<file path="config.mk">
export PLATFORM = asap7
export DESIGN_NAME = branch_predictor
export DESIGN_NICKNAME = d
export VERILOG_FILES = /design/src/rtl/branch_predictor.sv
export SDC_FILE = /design/constraint.sdc
export NUM_CORES = 1
export LEC_CHECK = 0
export ABC_AREA = 1
export BUFFER_PORTS_ARGS = -buffer_cell BUFx2_ASAP7_75t_R
export CORE_UTILIZATION = 62
export CORNER = TC
export DETAILED_ROUTE_END_ITERATION = 6
export MAX_ROUTING_LAYER = M5
export PLACE_DENSITY = 0.85
export SETUP_SLACK_MARGIN = 5.0
export SLEW_MARGIN = 20
export SYNTH_ARGS = -nofsm -noshare
export SYNTH_HDL_FRONTEND = slang
export SYNTH_SLANG_ARGS = --single-unit
</file>
<file path="constraint.sdc">
# times in ps, capacitances in fF
create_clock -name clk_i -period 1240 [get_ports clk_i]
set_input_delay 62 -clock clk_i [delete_from_list [all_inputs] [get_ports clk_i]]
set_output_delay 62 -clock clk_i [all_outputs]
set_load 10 [all_outputs]
</file>
<file path="src/rtl/branch_predictor.sv">
// Direct-mapped BTB with 2-bit saturating counters; combinational lookup, edge-trained.
// Optional resolved-branch / misprediction counters under `BP_STATS_EN.
module branch_predictor #(
  parameter int unsigned ENTRIES = 16,
  parameter int unsigned IDX_W   = $clog2(ENTRIES)
) (
  input  logic        clk_i,
  input  logic        rst_i,
  input  logic [31:0] pc_i,
  output logic        pred_taken_o,
  output logic [31:0] pred_target_o,
  input  logic        upd_valid_i,
  input  logic [31:0] upd_pc_i,
  input  logic        upd_taken_i,
  input  logic [31:0] upd_target_i,
  input  logic        upd_mispred_i,
  input  logic        clear_i
`ifdef BP_STATS_EN
  ,
  output logic [31:0] stat_branches_o,
  output logic [31:0] stat_mispred_o
`endif
);

  localparam int unsigned TAG_W = 32 - IDX_W - 2;

  logic [ENTRIES-1:0] valid_q, valid_d;
  logic [1:0]         ctr_q    [ENTRIES];
  logic [1:0]         ctr_d    [ENTRIES];
  logic [TAG_W-1:0]   tag_q    [ENTRIES];
  logic [31:0]        target_q [ENTRIES];

  logic [IDX_W-1:0] lk_idx, up_idx;
  logic [TAG_W-1:0] lk_tag, up_tag;
  logic             lk_hit, up_hit;
  logic             tag_we, tgt_we;

  // Lookup path: pure function of pc_i and current table state, no bypass.
  assign lk_idx        = pc_i[IDX_W+1:2];
  assign lk_tag        = pc_i[31:IDX_W+2];
  assign lk_hit        = valid_q[lk_idx] && (tag_q[lk_idx] == lk_tag);
  assign pred_taken_o  = lk_hit && ctr_q[lk_idx][1];
  assign pred_target_o = pred_taken_o ? target_q[lk_idx] : pc_i + 32'd4;

  assign up_idx = upd_pc_i[IDX_W+1:2];
  assign up_tag = upd_pc_i[31:IDX_W+2];
  assign up_hit = valid_q[up_idx] && (tag_q[up_idx] == up_tag);

  // Training; clear wins over a same-cycle update, which is then dropped.
  always_comb begin
    valid_d = valid_q;
    ctr_d   = ctr_q;
    tag_we  = 1'b0;
    tgt_we  = 1'b0;
    if (clear_i) begin
      valid_d = '0;
    end else if (upd_valid_i) begin
      if (up_hit) begin
        if (upd_taken_i) begin
          if (ctr_q[up_idx] != 2'b11) ctr_d[up_idx] = ctr_q[up_idx] + 2'd1;
          tgt_we = 1'b1;
        end else if (ctr_q[up_idx] != 2'b00) begin
          ctr_d[up_idx] = ctr_q[up_idx] - 2'd1;
        end
      end else if (upd_taken_i) begin
        valid_d[up_idx] = 1'b1;
        ctr_d[up_idx]   = 2'b10;
        tag_we          = 1'b1;
        tgt_we          = 1'b1;
      end
    end
  end

  always_ff @(posedge clk_i or posedge rst_i) begin
    if (rst_i) begin
      valid_q <= '0;
      for (int unsigned i = 0; i < ENTRIES; i++) ctr_q[i] <= 2'b01;
    end else begin
      valid_q <= valid_d;
      ctr_q   <= ctr_d;
    end
  end

  // Tags and targets are don't-care while invalid, so they carry no reset.
  always_ff @(posedge clk_i) begin
    if (tag_we && !rst_i) tag_q[up_idx]    <= up_tag;
    if (tgt_we && !rst_i) target_q[up_idx] <= upd_target_i;
  end

`ifdef BP_STATS_EN
  logic [31:0] br_q, br_d, mp_q, mp_d;

  always_comb begin
    br_d = br_q;
    mp_d = mp_q;
    if (upd_valid_i && (br_q != 32'hFFFF_FFFF)) br_d = br_q + 32'd1;
    if (upd_valid_i && upd_mispred_i && (mp_q != 32'hFFFF_FFFF)) mp_d = mp_q + 32'd1;
  end

  always_ff @(posedge clk_i or posedge rst_i) begin
    if (rst_i) begin
      br_q <= '0;
      mp_q <= '0;
    end else begin
      br_q <= br_d;
      mp_q <= mp_d;
    end
  end

  assign stat_branches_o = br_q;
  assign stat_mispred_o  = mp_q;

  logic unused_bits;
  assign unused_bits = ^{pc_i[1:0], upd_pc_i[1:0]};
`else
  logic unused_bits;
  assign unused_bits = ^{pc_i[1:0], upd_pc_i[1:0], upd_mispred_i};
`endif

endmodule

</file>
Word-level counts from Yosys, hierarchy flattened:

Memory sizes are Yosys's and may differ from the RTL's.
Index checks and enable logic that the tools add are counted.

* memory bits (writable): 928
* output and inout bits: 33
* bits in registers: 48
* word-level logic and storage cells: 91
* latch bits: 0
* memories kept: 2
* memory bits (read-only): 0
* input port bits: 102

* muxes and demuxes: 36
* shift operators: 0
* bitwise logic cells: 7
* multiply operators: 0
* magnitude comparators: 6
* reduce and logical (&&, ||, !) cells: 15
* equality and inequality tests: 5
* add/subtract/negate cells: 3
* div/mod/pow operators: 0

Memories
* target_q: words 16, bits a word 32, rd ports 1, clocked after Yosys merged registers in 0, wr ports 1, RTL line 31 `logic [31:0] target_q [ENTRIES];`
* tag_q: words 16, bits a word 26, rd ports 2, clocked after Yosys merged registers in 0, wr ports 1, RTL line 30 `logic [TAG_W-1:0] tag_q [ENTRIES];`

Operators with widths (number)
* $mux W32: 6
* $bwmux W32: 2
* $mux W16: 4
* $eq A26 B26 Y1: 2
* $add A32 B3 Y32 const B: 1
* $or A16 B16 Y16: 2
* $and A16 B16 Y16: 1
* $bmux W2 S4: 2
* $not A16 Y16: 1
* $mux W1: 13
* $ge A5 B5 Y1 const B: 2
* $lt A4 B5 Y1 const B: 2
* $mux W2: 5
* $not A4 Y5: 2
* $reduce_bool A2 Y1: 5
* $bmux W1 S4: 2
* $demux W2 S4: 1
* $logic_and A1 B1 Y1: 7
* $lt A5 B1 Y1 const B: 1
* $reduce_and A5 Y1: 1
* $demux W1 S4: 1
* $ge A4 B1 Y1 const B: 1
* $ne A2 B2 Y1 const B: 2
* $ne A3 B2 Y1 const B: 1
* 5 further kinds: 5

Logic depth before layout (Yosys ltp):

Gate-level depths: netlist of run 1.

* word-level depth: 9
* depth in mapped cells: 22
* depth with buffers taken out: 18

Least setup slack after synthesis of run 1:

No wires, ideal clock.

* path kind: input-to-output
* start: in pc_i[2]
* end: out pred_target_o[13]
* path slack: 701.3 ps
* path buffers: 4
* arrival: 476.7 ps
* required time: 1178.0 ps
* stages: 19
* cell sequence: BUFx4f -> INVx2 -> BUFx3 -> BUFx3 -> OA21x2 -> OAI21x1 -> AND3x1 -> OAI21x1 -> NAND2x1 -> NAND2x1 -> NAND2x1 -> NOR2x1 -> NAND2x1 -> NOR2x1 -> NAND2x1 -> NOR2x2 -> BUFx3 -> AND2x2 -> NOR2x1

* cells in the longest elaborated chain, start to end: 6
* elaborated cells between the ends (all ways): 13
* those cells by class: add/sub (1); eq/ne (1); mux (6); bitwise (1); reduce/logical (2); memory (2)

Ends and longest elaborated chain
* from (decl): RTL line 9 `input logic [31:0] pc_i,`
* parallel branches: the longest is 5 deep, another holds $mem_v2 Z16 W26
* $mux W32 *: RTL line 43 `assign pred_target_o = pred_taken_o ? target_q[lk_idx] : pc_i + 32'd4;`
* to (decl): RTL line 11 `output logic [31:0] pred_target_o,`

Every way passes the cells marked *. The select of a mux whose other input is x is not followed.

Final worst setup path of run 1:

* start: in pc_i[3]
* end: out pred_target_o[24]

The elaborated chain is that of the path after synthesis.

==> flow_metrics.tcl, run 1 <==
set metrics [dict create \
    initial_core_util 0.6230 \
    antennaDiodeCount 0 \
    avgSynthCellArea_um2 0.1165 \
    min_period_ps 885.5 \
    drcViolationCount 0 \
    wl_per_cell_um 2.988 \
    io_pins 135 \
    finalMaxSlewViolations 0 \
    p_int_uw 1643 \
    mostFrequentLayoutCells "1183 x NOR2x1, 1040 x INVx1, 993 x AO21x1" \
    antenna_left 0 \
    holdCritPathClass "primary input to register" \
    p_per_area_nw_per_um2 2667 \
    end_kind "primary output" \
    hold_viol_final 0 \
    path_class "primary input to primary output" \
    p_seq_frac 0.479 \
    fin_nets 7274 \
    htree_levels 2 \
    core_area_um2 1370 \
    grt_max_degree 174 \
    grt_setup_unrepaired "false" \
    clkTransAtPathRegs_ps 25 \
    swShare 0.2938 \
    arrival_ps 824 \
    dr.pass1.iters 4 \
    placedCellCount 7362 \
    die_h_um 39.11 \
    crit_fanout 57 \
    p_clk_frac 0.320 \
    skew_ps 19.63 \
    final_cell_area_um2 872.4 \
    hpwlAfterDp_um 13400 \
    yosysSeqAreaShare 0.3383 \
    synth-seq-cells 976 \
    leakage_uw 0.7554 \
    timing.fmax_mhz 1129 \
    area_growth_pct 2.200 \
    cap_violations 0 \
    r2r_slack_ps 550 \
    grtUsageTotal 0.2235 \
    total_power_uw 2327 \
    fin_crit_sh 0.7141 \
    clock-sinks 976 \
    p_switching_uw 683.6 \
    critPathLaunchType "primary input" \
    critPathRequiredTime_ps 1178 \
    cts_tree "built" \
    tightest_slew_ps 271.9 \
    root_buffer "BUFx8" \
    grt_pass1_vias 56210 \
    port_buffers 131 \
    setup_ws_ps 354.5 \
    place_area_um2 836.5 \
    gp_congestion 0.6754 \
    cts-resized-gates 0 \
    outcome "finished, final reports clean" \
    grt_first_pass_wirelength_um 32770 \
    dp_slack_ps 306.1 \
    cts_buffers 51 \
    grt_overflow 0 \
    relSlewSlack 0.1502 \
    synth_area_um2 853.6 \
    dieArea_um2 1529 \
    via_count 64530 \
    wl_um 22580 \
    die_x_um 39.11 \
    syn_inst 7325 \
    clock_path_buffers 3 \
    tns_ps 0 \
    yosys_warnings 1 \
    vias_per_cell 8.539 \
    peakVddDrop_mv 1.826 \
    power_frac_comb 0.201 \
    clock_latency_ps 117 \
    drive_gt1_frac 0.1450 \
    rows 137 \
    drt-initial-drc-count 1526 \
    synth_cell_type_count 44 \
    final_common_cell "NOR2x1" \
    finalNonFillerCells 7557 \
    setup_viol 0 \
]
## per-stage QoR
| step | hold slack, ps | util |
|---|---|---|
| 6_report | 8.020 | 0.6367 |
| 5_1_grt | 2.363 | 0.6367 |
| 4_1_cts | 0.1461 | 0.6334 |
| 3_5_place_dp | 58.93 | 0.6105 |
| 3_3_place_gp | 58.59 | 0.6105 |
| 2_1_floorplan | 56.42 | - |
## sequential cells by signal, summed over array words and instances (netlist names)
name      count
target_q    512
tag_q       416
ctr_q        32
valid_q      16
## synth_stat cells, drive strengths merged
library cell | number | area, um2
AND2 | 63 | 5.570
AND3 | 321 | 28.08
AND4 | 8 | 0.8165
AND5 | 3 | 0.3499
AO21 | 993 | 86.87
AO211 | 1 | 0.2333
AO22 | 42 | 5.511
AO221 | 96 | 14.00
AO32 | 6 | 0.6998
AOI21 | 269 | 31.38
AOI211 | 5 | 0.8748
AOI22 | 33 | 4.811
AOI221 | 26 | 5.307
BUF | 573 | 48.68
DFFASRHQN | 48 | 18.20
DFFHQN | 928 | 270.6
INV | 1054 | 46.36
NAND2 | 521 | 46.92
NAND3 | 82 | 13.28
NOR2 | 1189 | 104.4
NOR3 | 15 | 2.406
OA21 | 380 | 38.78
OA211 | 78 | 9.098
OA22 | 19 | 2.770
OAI21 | 468 | 54.59
OAI22 | 20 | 2.916
OR2 | 7 | 0.6124
OR3 | 35 | 3.062
OR4 | 2 | 0.2041
TIEHI | 1 | 0.04374
XNOR2 | 2 | 0.3208
XOR2 | 37 | 5.934
## worst paths after layout
path | startpoint | endpoint | depth (start not counted)
max | pc_i[3] | pred_target_o[24] | 17
min | upd_target_i[20] | target_q[13][20]$_DFFE_PP_ | 3
max reg2reg | tag_q[7][15]$_DFFE_PP_ | tag_q[4][1]$_DFFE_PP_ | 17
min reg2reg | valid_q[7]$_DFFE_PP0P_ | valid_q[7]$_DFFE_PP0P_ | 1
max in group asynchronous | rst_i | ctr_q[30]$_DFFE_PP1P_ | 4
min in group asynchronous | rst_i | valid_q[15]$_DFFE_PP0P_ | 4
## critical path: stages
cell	delay, ps
BUFx2	44
INVx6	64
NOR2x2	21
BUFx3	82
AO22x1	66
OAI21x1	18
AOI21x1	21
NOR2x1	30
AND2x2	32
NOR2x1	12
NAND2x1	17
NOR2x1	19
NAND3x2	55
NOR2x2	102
NAND2x1	41
OAI21x1	22
BUFx2	41
## power by group through the flow
stage | clock [uW] | sequential [uW] | combinational [uW]
after detailed placement | 0 | 1150 | 451
after floorplan | 0 | 1140 | 400
after global routing | 762 | 1120 | 484
after CTS | 736 | 1120 | 459
final | 744 | 1110 | 468
after global placement | 0 | 1150 | 446
## layer usage
metal	vias up	track usage	wire length [um]	part of all wire
M7	-	-	0	0
M6	0	-	0	0
M5	0	0.03183	646	0.029
M4	445	0.05460	4294	0.19
M3	5973	0.3521	10830	0.48
M2	34710	0.3982	6804	0.30
M1	23400	-	-	-
## logic make-up after synthesis
| kind of cell | Yosys count | share of synthesized area |
|---|---|---|
| buf+inv | 1627 | 0.1113 |
| simple gates | 2246 | 0.2409 |
| flops | 976 | 0.3383 |
| compound gates | 2436 | 0.3020 |
| other cells | 1 | 0.00005124 |
| xor+xnor | 39 | 0.007327 |
## cell type report
| type | count | area (um2) |
|---|---|---|
| clock buffers | 80 | 22.31 |
| clock inverters | 15 | 2.901 |
| fillers | 6754 | 497.8 |
| inverters | 1054 | 46.67 |
| multi-input cells | 4721 | 469.8 |
| flip-flops and latches | 976 | 288.8 |
| well taps | 343 | 10.00 |
| tie cells | 48 | 2.100 |
| repair buffers | 320 | 29.89 |
## repair_timing
item                      4_1_cts  5_1_grt
hold endpoints to repair      532        0
setup buffers                   0        0
hold buffers                   85        0
(Power assumes the default switching activity.)
==> run 2, diff against run 1 <==
==> constraint.sdc (replaced) <==
# times in ps, capacitances in fF
create_clock -name clk_i -period 892 [get_ports clk_i]
set_input_delay 44.6 -clock clk_i [delete_from_list [all_inputs] [get_ports clk_i]]
set_output_delay 44.6 -clock clk_i [all_outputs]
set_load 10 [all_outputs]
==> run 2 against run 1 <==
Effect of this change: utilization grew 0.46 points; via count is essentially flat; wire length shrank 0.78%; sequential power grew 40%; hold slack gained 1.2 ps; non-clock buffer count grew 114; die area is the same; combinational power grew 41%.
==> flow_metrics.tcl, run 2 (synthesis gave the netlist of run 1 again) <==
set metrics [dict create \
    finalMaxSlewViolations 0 \
    vias_per_cell 8.418 \
    p_per_area_nw_per_um2 3621 \
    setup_viol 0 \
    clock_latency_ps 118 \
    arrival_ps 759 \
    fin_nets 7389 \
    fin_crit_sh 0.9011 \
    relSlewSlack 0.08839 \
    port_buffers 131 \
    cts-resized-gates 0 \
    rows 137 \
    wl_um 22400 \
    wl_per_cell_um 2.920 \
    grt_pass1_vias 56560 \
    skew_ps 18.28 \
    wl_m4_um 4466 \
    peakVddDrop_mv 2.992 \
    dieArea_um2 1529 \
    place_area_um2 839.9 \
    hold_viol_final 0 \
    tns_ps 0 \
    clock_path_buffers 3 \
    clkTransAtPathRegs_ps 17 \
    root_buffer "BUFx8" \
    die_x_um 39.11 \
    grt_first_pass_wirelength_um 32720 \
    end_kind "primary output" \
    drt-initial-drc-count 1491 \
    largest_reg_flops 512 \
    area_growth_pct 2.945 \
    routed-wl-m3_um 10660 \
    holdCritPathClass "primary input to async pin" \
    drcViolationCount 0 \
    outcome "finished, final reports clean" \
    cts_tree "built" \
    final_common_cell "NOR2x1" \
    die_h_um 39.11 \
    largest_register "target_q" \
    initial_core_util 0.6230 \
    path_class "primary input to primary output" \
    min_period_ps 803.8 \
    fillers 6715 \
    critPathRequiredTime_ps 847 \
    critPathLaunchType "primary input" \
    via_count 64590 \
    io_pins 135 \
    final_cell_area_um2 878.8 \
    gp_congestion 0.6662 \
    mostFrequentLayoutCells "1183 x NOR2x1, 1040 x INVx1, 993 x AO21x1" \
    clock-sinks 976 \
    core_area_um2 1370 \
    crit_fanout 59 \
    cap_violations 0 \
    fin_util 0.6413 \
    top_regs "target_q x512, tag_q x416, ctr_q x32" \
    antenna_left 0 \
    drt-m2-wl_um 6694 \
    dr.pass1.iters 7 \
    timing.fmax_mhz 1244 \
    hpwlAfterDp_um 13500 \
    antennaDiodeCount 0 \
    drive_gt1_frac 0.1584 \
    tightest_slew_ps 291.7 \
    leakage_uw 0.7603 \
    htree_levels 2 \
    grt_overflow 0 \
    grt_setup_unrepaired "false" \
    grtUsageTotal 0.2226 \
    grt_max_degree 140 \
    cts_buffers 52 \
]
[run 2: stage by stage]
stage / cells / worst slack, ps / total power (uW) / hold slack [ps]
4_1_cts: 7663 / 132.7 / 3164 / 0.03804
6_report: 7672 / 88.21 / 3182 / 9.254
5_1_grt: 7672 / 89.55 / 3235 / 2.107
3_5_place_dp: 7385 / 131.0 / 2224 / 58.89
3_3_place_gp: 7385 / 131.1 / 2215 / 58.48
2_1_floorplan: 7372 / 388.1 / 2144 / 52.80
[run 2: repair_timing]
| action | CTS | global route |
|---|---|---|
| hold endpoints to repair | 601 | 10 |
| setup buffers | 0 | 0 |
| hold buffers | 182 | 3 |
[run 2: worst paths after layout]
check / startpoint / end / slack [ps] / depth (start not counted)
min in group clk_i: upd_target_i[4] / target_q[13][4]$_DFFE_PP_ / 10 / 4
max in group asynchronous: rst_i / ctr_q[26]$_DFFE_PP1P_ / 765 / 5
max: pc_i[2] / pred_target_o[3] / 88 / 15
min: rst_i / ctr_q[17]$_DFFE_PP0P_ / 9 / 5
max reg2reg: tag_q[4][11]$_DFFE_PP_ / tag_q[1][19]$_DFFE_PP_ / 295 / 17
min reg2reg: valid_q[5]$_DFFE_PP0P_ / valid_q[5]$_DFFE_PP0P_ / 59 / 1
[run 2: where the power goes]
| group | internal (uW) | total, uW | switching [uW] |
|---|---|---|---|
| clock | 486 | 970 | 484 |
| combinational | 275 | 661 | 386 |
| sequential | 1470 | 1550 | 76.5 |
| total | 2230 | 3180 | 947 |
[run 2: routing by layer]
layer	part of all wire	GRT usage	vias to the layer above
M1	-	-	23630
M2	0.30	0.3974	34440
M3	0.48	0.3511	6066
M4	0.20	0.05777	450
M5	0.026	0.02720	0
M6	0	-	0
M7	0	-	-
[run 2: final cells by class]
type,instances,area [um2],share of cell area
clock buffers,80,20.21,0.02300
inverters,1054,46.67,0.05311
flip-flops and latches,976,288.8,0.3286
tie cells,48,2.100,0.002389
clock inverters,16,2.843,0.003235
well taps,343,10.00,0.01138
multi-input cells,4721,469.8,0.5346
repair buffers,434,38.40,0.04370
[run 2: critical path: stages]
cell     delay (ps)
BUFx8            42
NOR2x2           85
BUFx6f           58
AO22x1           50
OA21x2           27
OR3x1            32
AOI21x1          23
NOR2x1           16
NAND2x1          16
NOR2x1           21
NAND3x2          54
NOR2x2           97
AND2x2           49
NOR2x1           13
BUFx2            40
==> run 3, diff against run 2 <==
--- a/config.mk
+++ b/config.mk
@@ -7,11 +7,13 @@
 export LEC_CHECK = 0
 export ABC_AREA = 1
 export BUFFER_PORTS_ARGS = -buffer_cell BUFx2_ASAP7_75t_R
-export CORE_UTILIZATION = 62
+export CELL_PAD_IN_SITES_DETAIL_PLACEMENT = 1
+export CELL_PAD_IN_SITES_GLOBAL_PLACEMENT = 1
+export CORE_UTILIZATION = 50
 export CORNER = TC
 export DETAILED_ROUTE_END_ITERATION = 6
 export MAX_ROUTING_LAYER = M5
-export PLACE_DENSITY = 0.85
+export PLACE_DENSITY = 0.86
 export SETUP_SLACK_MARGIN = 5.0
 export SLEW_MARGIN = 20
 export SYNTH_ARGS = -nofsm -noshare
==> run 3 against run 2 <==
Effect of this change: clock skew rose by 0.16 ps; the flow now finishes with violations (max-slew violations); sequential power about the same; clock power increased by 12%.
==> flow_metrics.tcl, run 3 (synthesis gave the netlist of run 1 again) <==
set metrics [dict create \
    path_buf_inv 4 \
    largest_reg_flops 512 \
    slowest_stage "NOR2x2" \
    critPathRequiredTime_ps 847 \
    clock_latency_ps 123 \
    crit_path_end "pred_target_o[4]" \
    grt_overflow 0 \
    total_power_uw 3309 \
    leakage_uw 0.7712 \
    setup_ws_ps 53.68 \
    timing.fmax_mhz 1193 \
    vias_per_cell 8.459 \
    hold_viol_final 0 \
    wl_per_cell_um 3.243 \
    dp_slack_ps 96.20 \
    hold_buffers 210 \
    p_switching_uw 979.7 \
    hold-worst-slack_ps 8.323 \
    p_clk_frac 0.328 \
    cp.depth 17 \
    skew_ps 18.44 \
    final_common_cell "NOR2x1" \
    min_period_ps 838.3 \
    p_seq_frac 0.469 \
    clkTransAtPathRegs_ps 20 \
    dr.pass1.iters 5 \
    antennaDiodeCount 0 \
    via_count 65610 \
    cts_buffers 55 \
    gp_congestion 0.6825 \
    cap_violations 0 \
    p_per_area_nw_per_um2 3732 \
    htree_levels 2 \
    fin_crit_sh 0.9398 \
    top_regs "target_q x512, tag_q x416, ctr_q x32" \
    drcViolationCount 0 \
    grt_first_pass_wirelength_um 36250 \
    drt-initial-drc-count 1311 \
    critPathLaunchType "primary input" \
    fin_nets 7430 \
    holdCritPathClass "primary input to register" \
    root_buffer "BUFx8" \
    port_buffers 131 \
    placedCellCount 7435 \
    timing.rr.start "tag_q[7][15]$_DFFE_PP_" \
    antenna_left 0 \
    grt_pass1_vias 59870 \
    arrival_ps 794 \
    largest_register "target_q" \
    violations "max-slew violations" \
    die_x_um 43.32 \
    clock_path_buffers 3 \
    crit_chain "BUFx2 > INVx6 > BUFx6f > OA21x2 > OAI21x1 > AND3x1 > NOR2x1 > NAND2x1 > AND3x1 > NOR2x1 > NAND2x1 > NOR2x1 > NAND3x2 > NOR2x2 > NAND2x1 > OAI21x1 > BUFx2" \
    relSlewSlack -0.2012 \
    finalMaxSlewViolations 34 \
    grt_setup_unrepaired "false" \
    grtUsageTotal 0.2047 \
    grt_max_degree 199 \
    hpwlAfterDp_um 15530 \
    end_kind "primary output" \
    tightest_slew_ps 384.4 \
    core_area_um2 1693 \
    wl_um 25160 \
    dieArea_um2 1877 \
    die_h_um 43.32 \
    path_class "primary input to primary output" \
    clock-sinks 976 \
    io_pins 135 \
    cp_top_family "simple AND/OR/NAND/NOR gates" \
    worstReg2RegEnd "ctr_q[4]$_DFFE_PP1P_" \
    rows 152 \
    crit_start "pc_i[3]" \
    outcome "finished, violations left" \
    power_frac_comb 0.203 \
    swShare 0.2961 \
    tns_ps 0 \
    crit_fanout 62 \
    post-cts-setup-buffers 0 \
    cts_tree "built" \
    p_int_uw 2328 \
    area_growth_pct 3.862 \
    cts-resized-gates 0 \
    r2r_cells 18 \
    mostFrequentLayoutCells "1183 x NOR2x1, 1040 x INVx1, 993 x AO21x1" \
    finalNonFillerCells 7756 \
    initial_core_util 0.5042 \
    slowest_delay_ps 96 \
    drive_gt1_frac 0.1637 \
    setup_viol 0 \
    r2r_slack_ps 265 \
    peakVddDrop_mv 2.562 \
]
## run 3: area by class of cell
class | count | area [um2]
sequential | 976 | 288.8
multi-input combinational | 4721 | 469.8
inverter | 1054 | 46.67
fill | 11940 | 806.5
tie | 48 | 2.100
clock inverter | 16 | 3.149
timing repair buffer | 472 | 41.26
tap | 381 | 11.11
clock buffer | 88 | 23.77
## run 3: worst min-delay path by stage
| stage | start | end | cells after the start |
|---|---|---|---|
| after detailed placement | valid_q[9]$_DFFE_PP0P_ | valid_q[9]$_DFFE_PP0P_ | 1 |
| final | upd_taken_i | ctr_q[17]$_DFFE_PP0P_ | 6 |
| after CTS | upd_pc_i[28] | tag_q[8][22]$_DFFE_PP_ | 5 |
| after global routing | upd_pc_i[28] | tag_q[8][22]$_DFFE_PP_ | 5 |
| after floorplan | upd_pc_i[26] | tag_q[0][20]$_DFFE_PP_ | 1 |
| after global placement | valid_q[13]$_DFFE_PP0P_ | valid_q[13]$_DFFE_PP0P_ | 1 |
## run 3: metrics by stage
step           area, um2  utilization
5_1_grt            886.6       0.5236
3_3_place_gp       842.1       0.4973
4_1_cts            884.9       0.5226
6_report           886.6       0.5236
3_5_place_dp       842.7       0.4977
2_1_floorplan      855.7            -
## run 3: power groups by stage
stage                     clock (uW)  combinational [uW]  sequential, uW
after floorplan                    0                 555            1590
after global placement             0                 629            1590
after detailed placement           0                 639            1600
after CTS                       1080                 664            1550
after global routing            1120                 698            1560
final                           1090                 672            1550
## run 3: tightest hold or removal path: stages
cell	delay [ps]
BUFx2	19
AOI21x1	22
OAI21x1	17
AOI21x1	13
NAND3x1	16
NAND2x1	9
## run 3: per-layer routing
metal | GRT usage | vias up | wire length, um
M7 | - | - | 0
M6 | - | 0 | 0
M5 | 0.03001 | 0 | 775
M4 | 0.03171 | 393 | 3422
M3 | 0.3426 | 4780 | 12680
M2 | 0.3561 | 36710 | 8281
M1 | - | 23720 | -
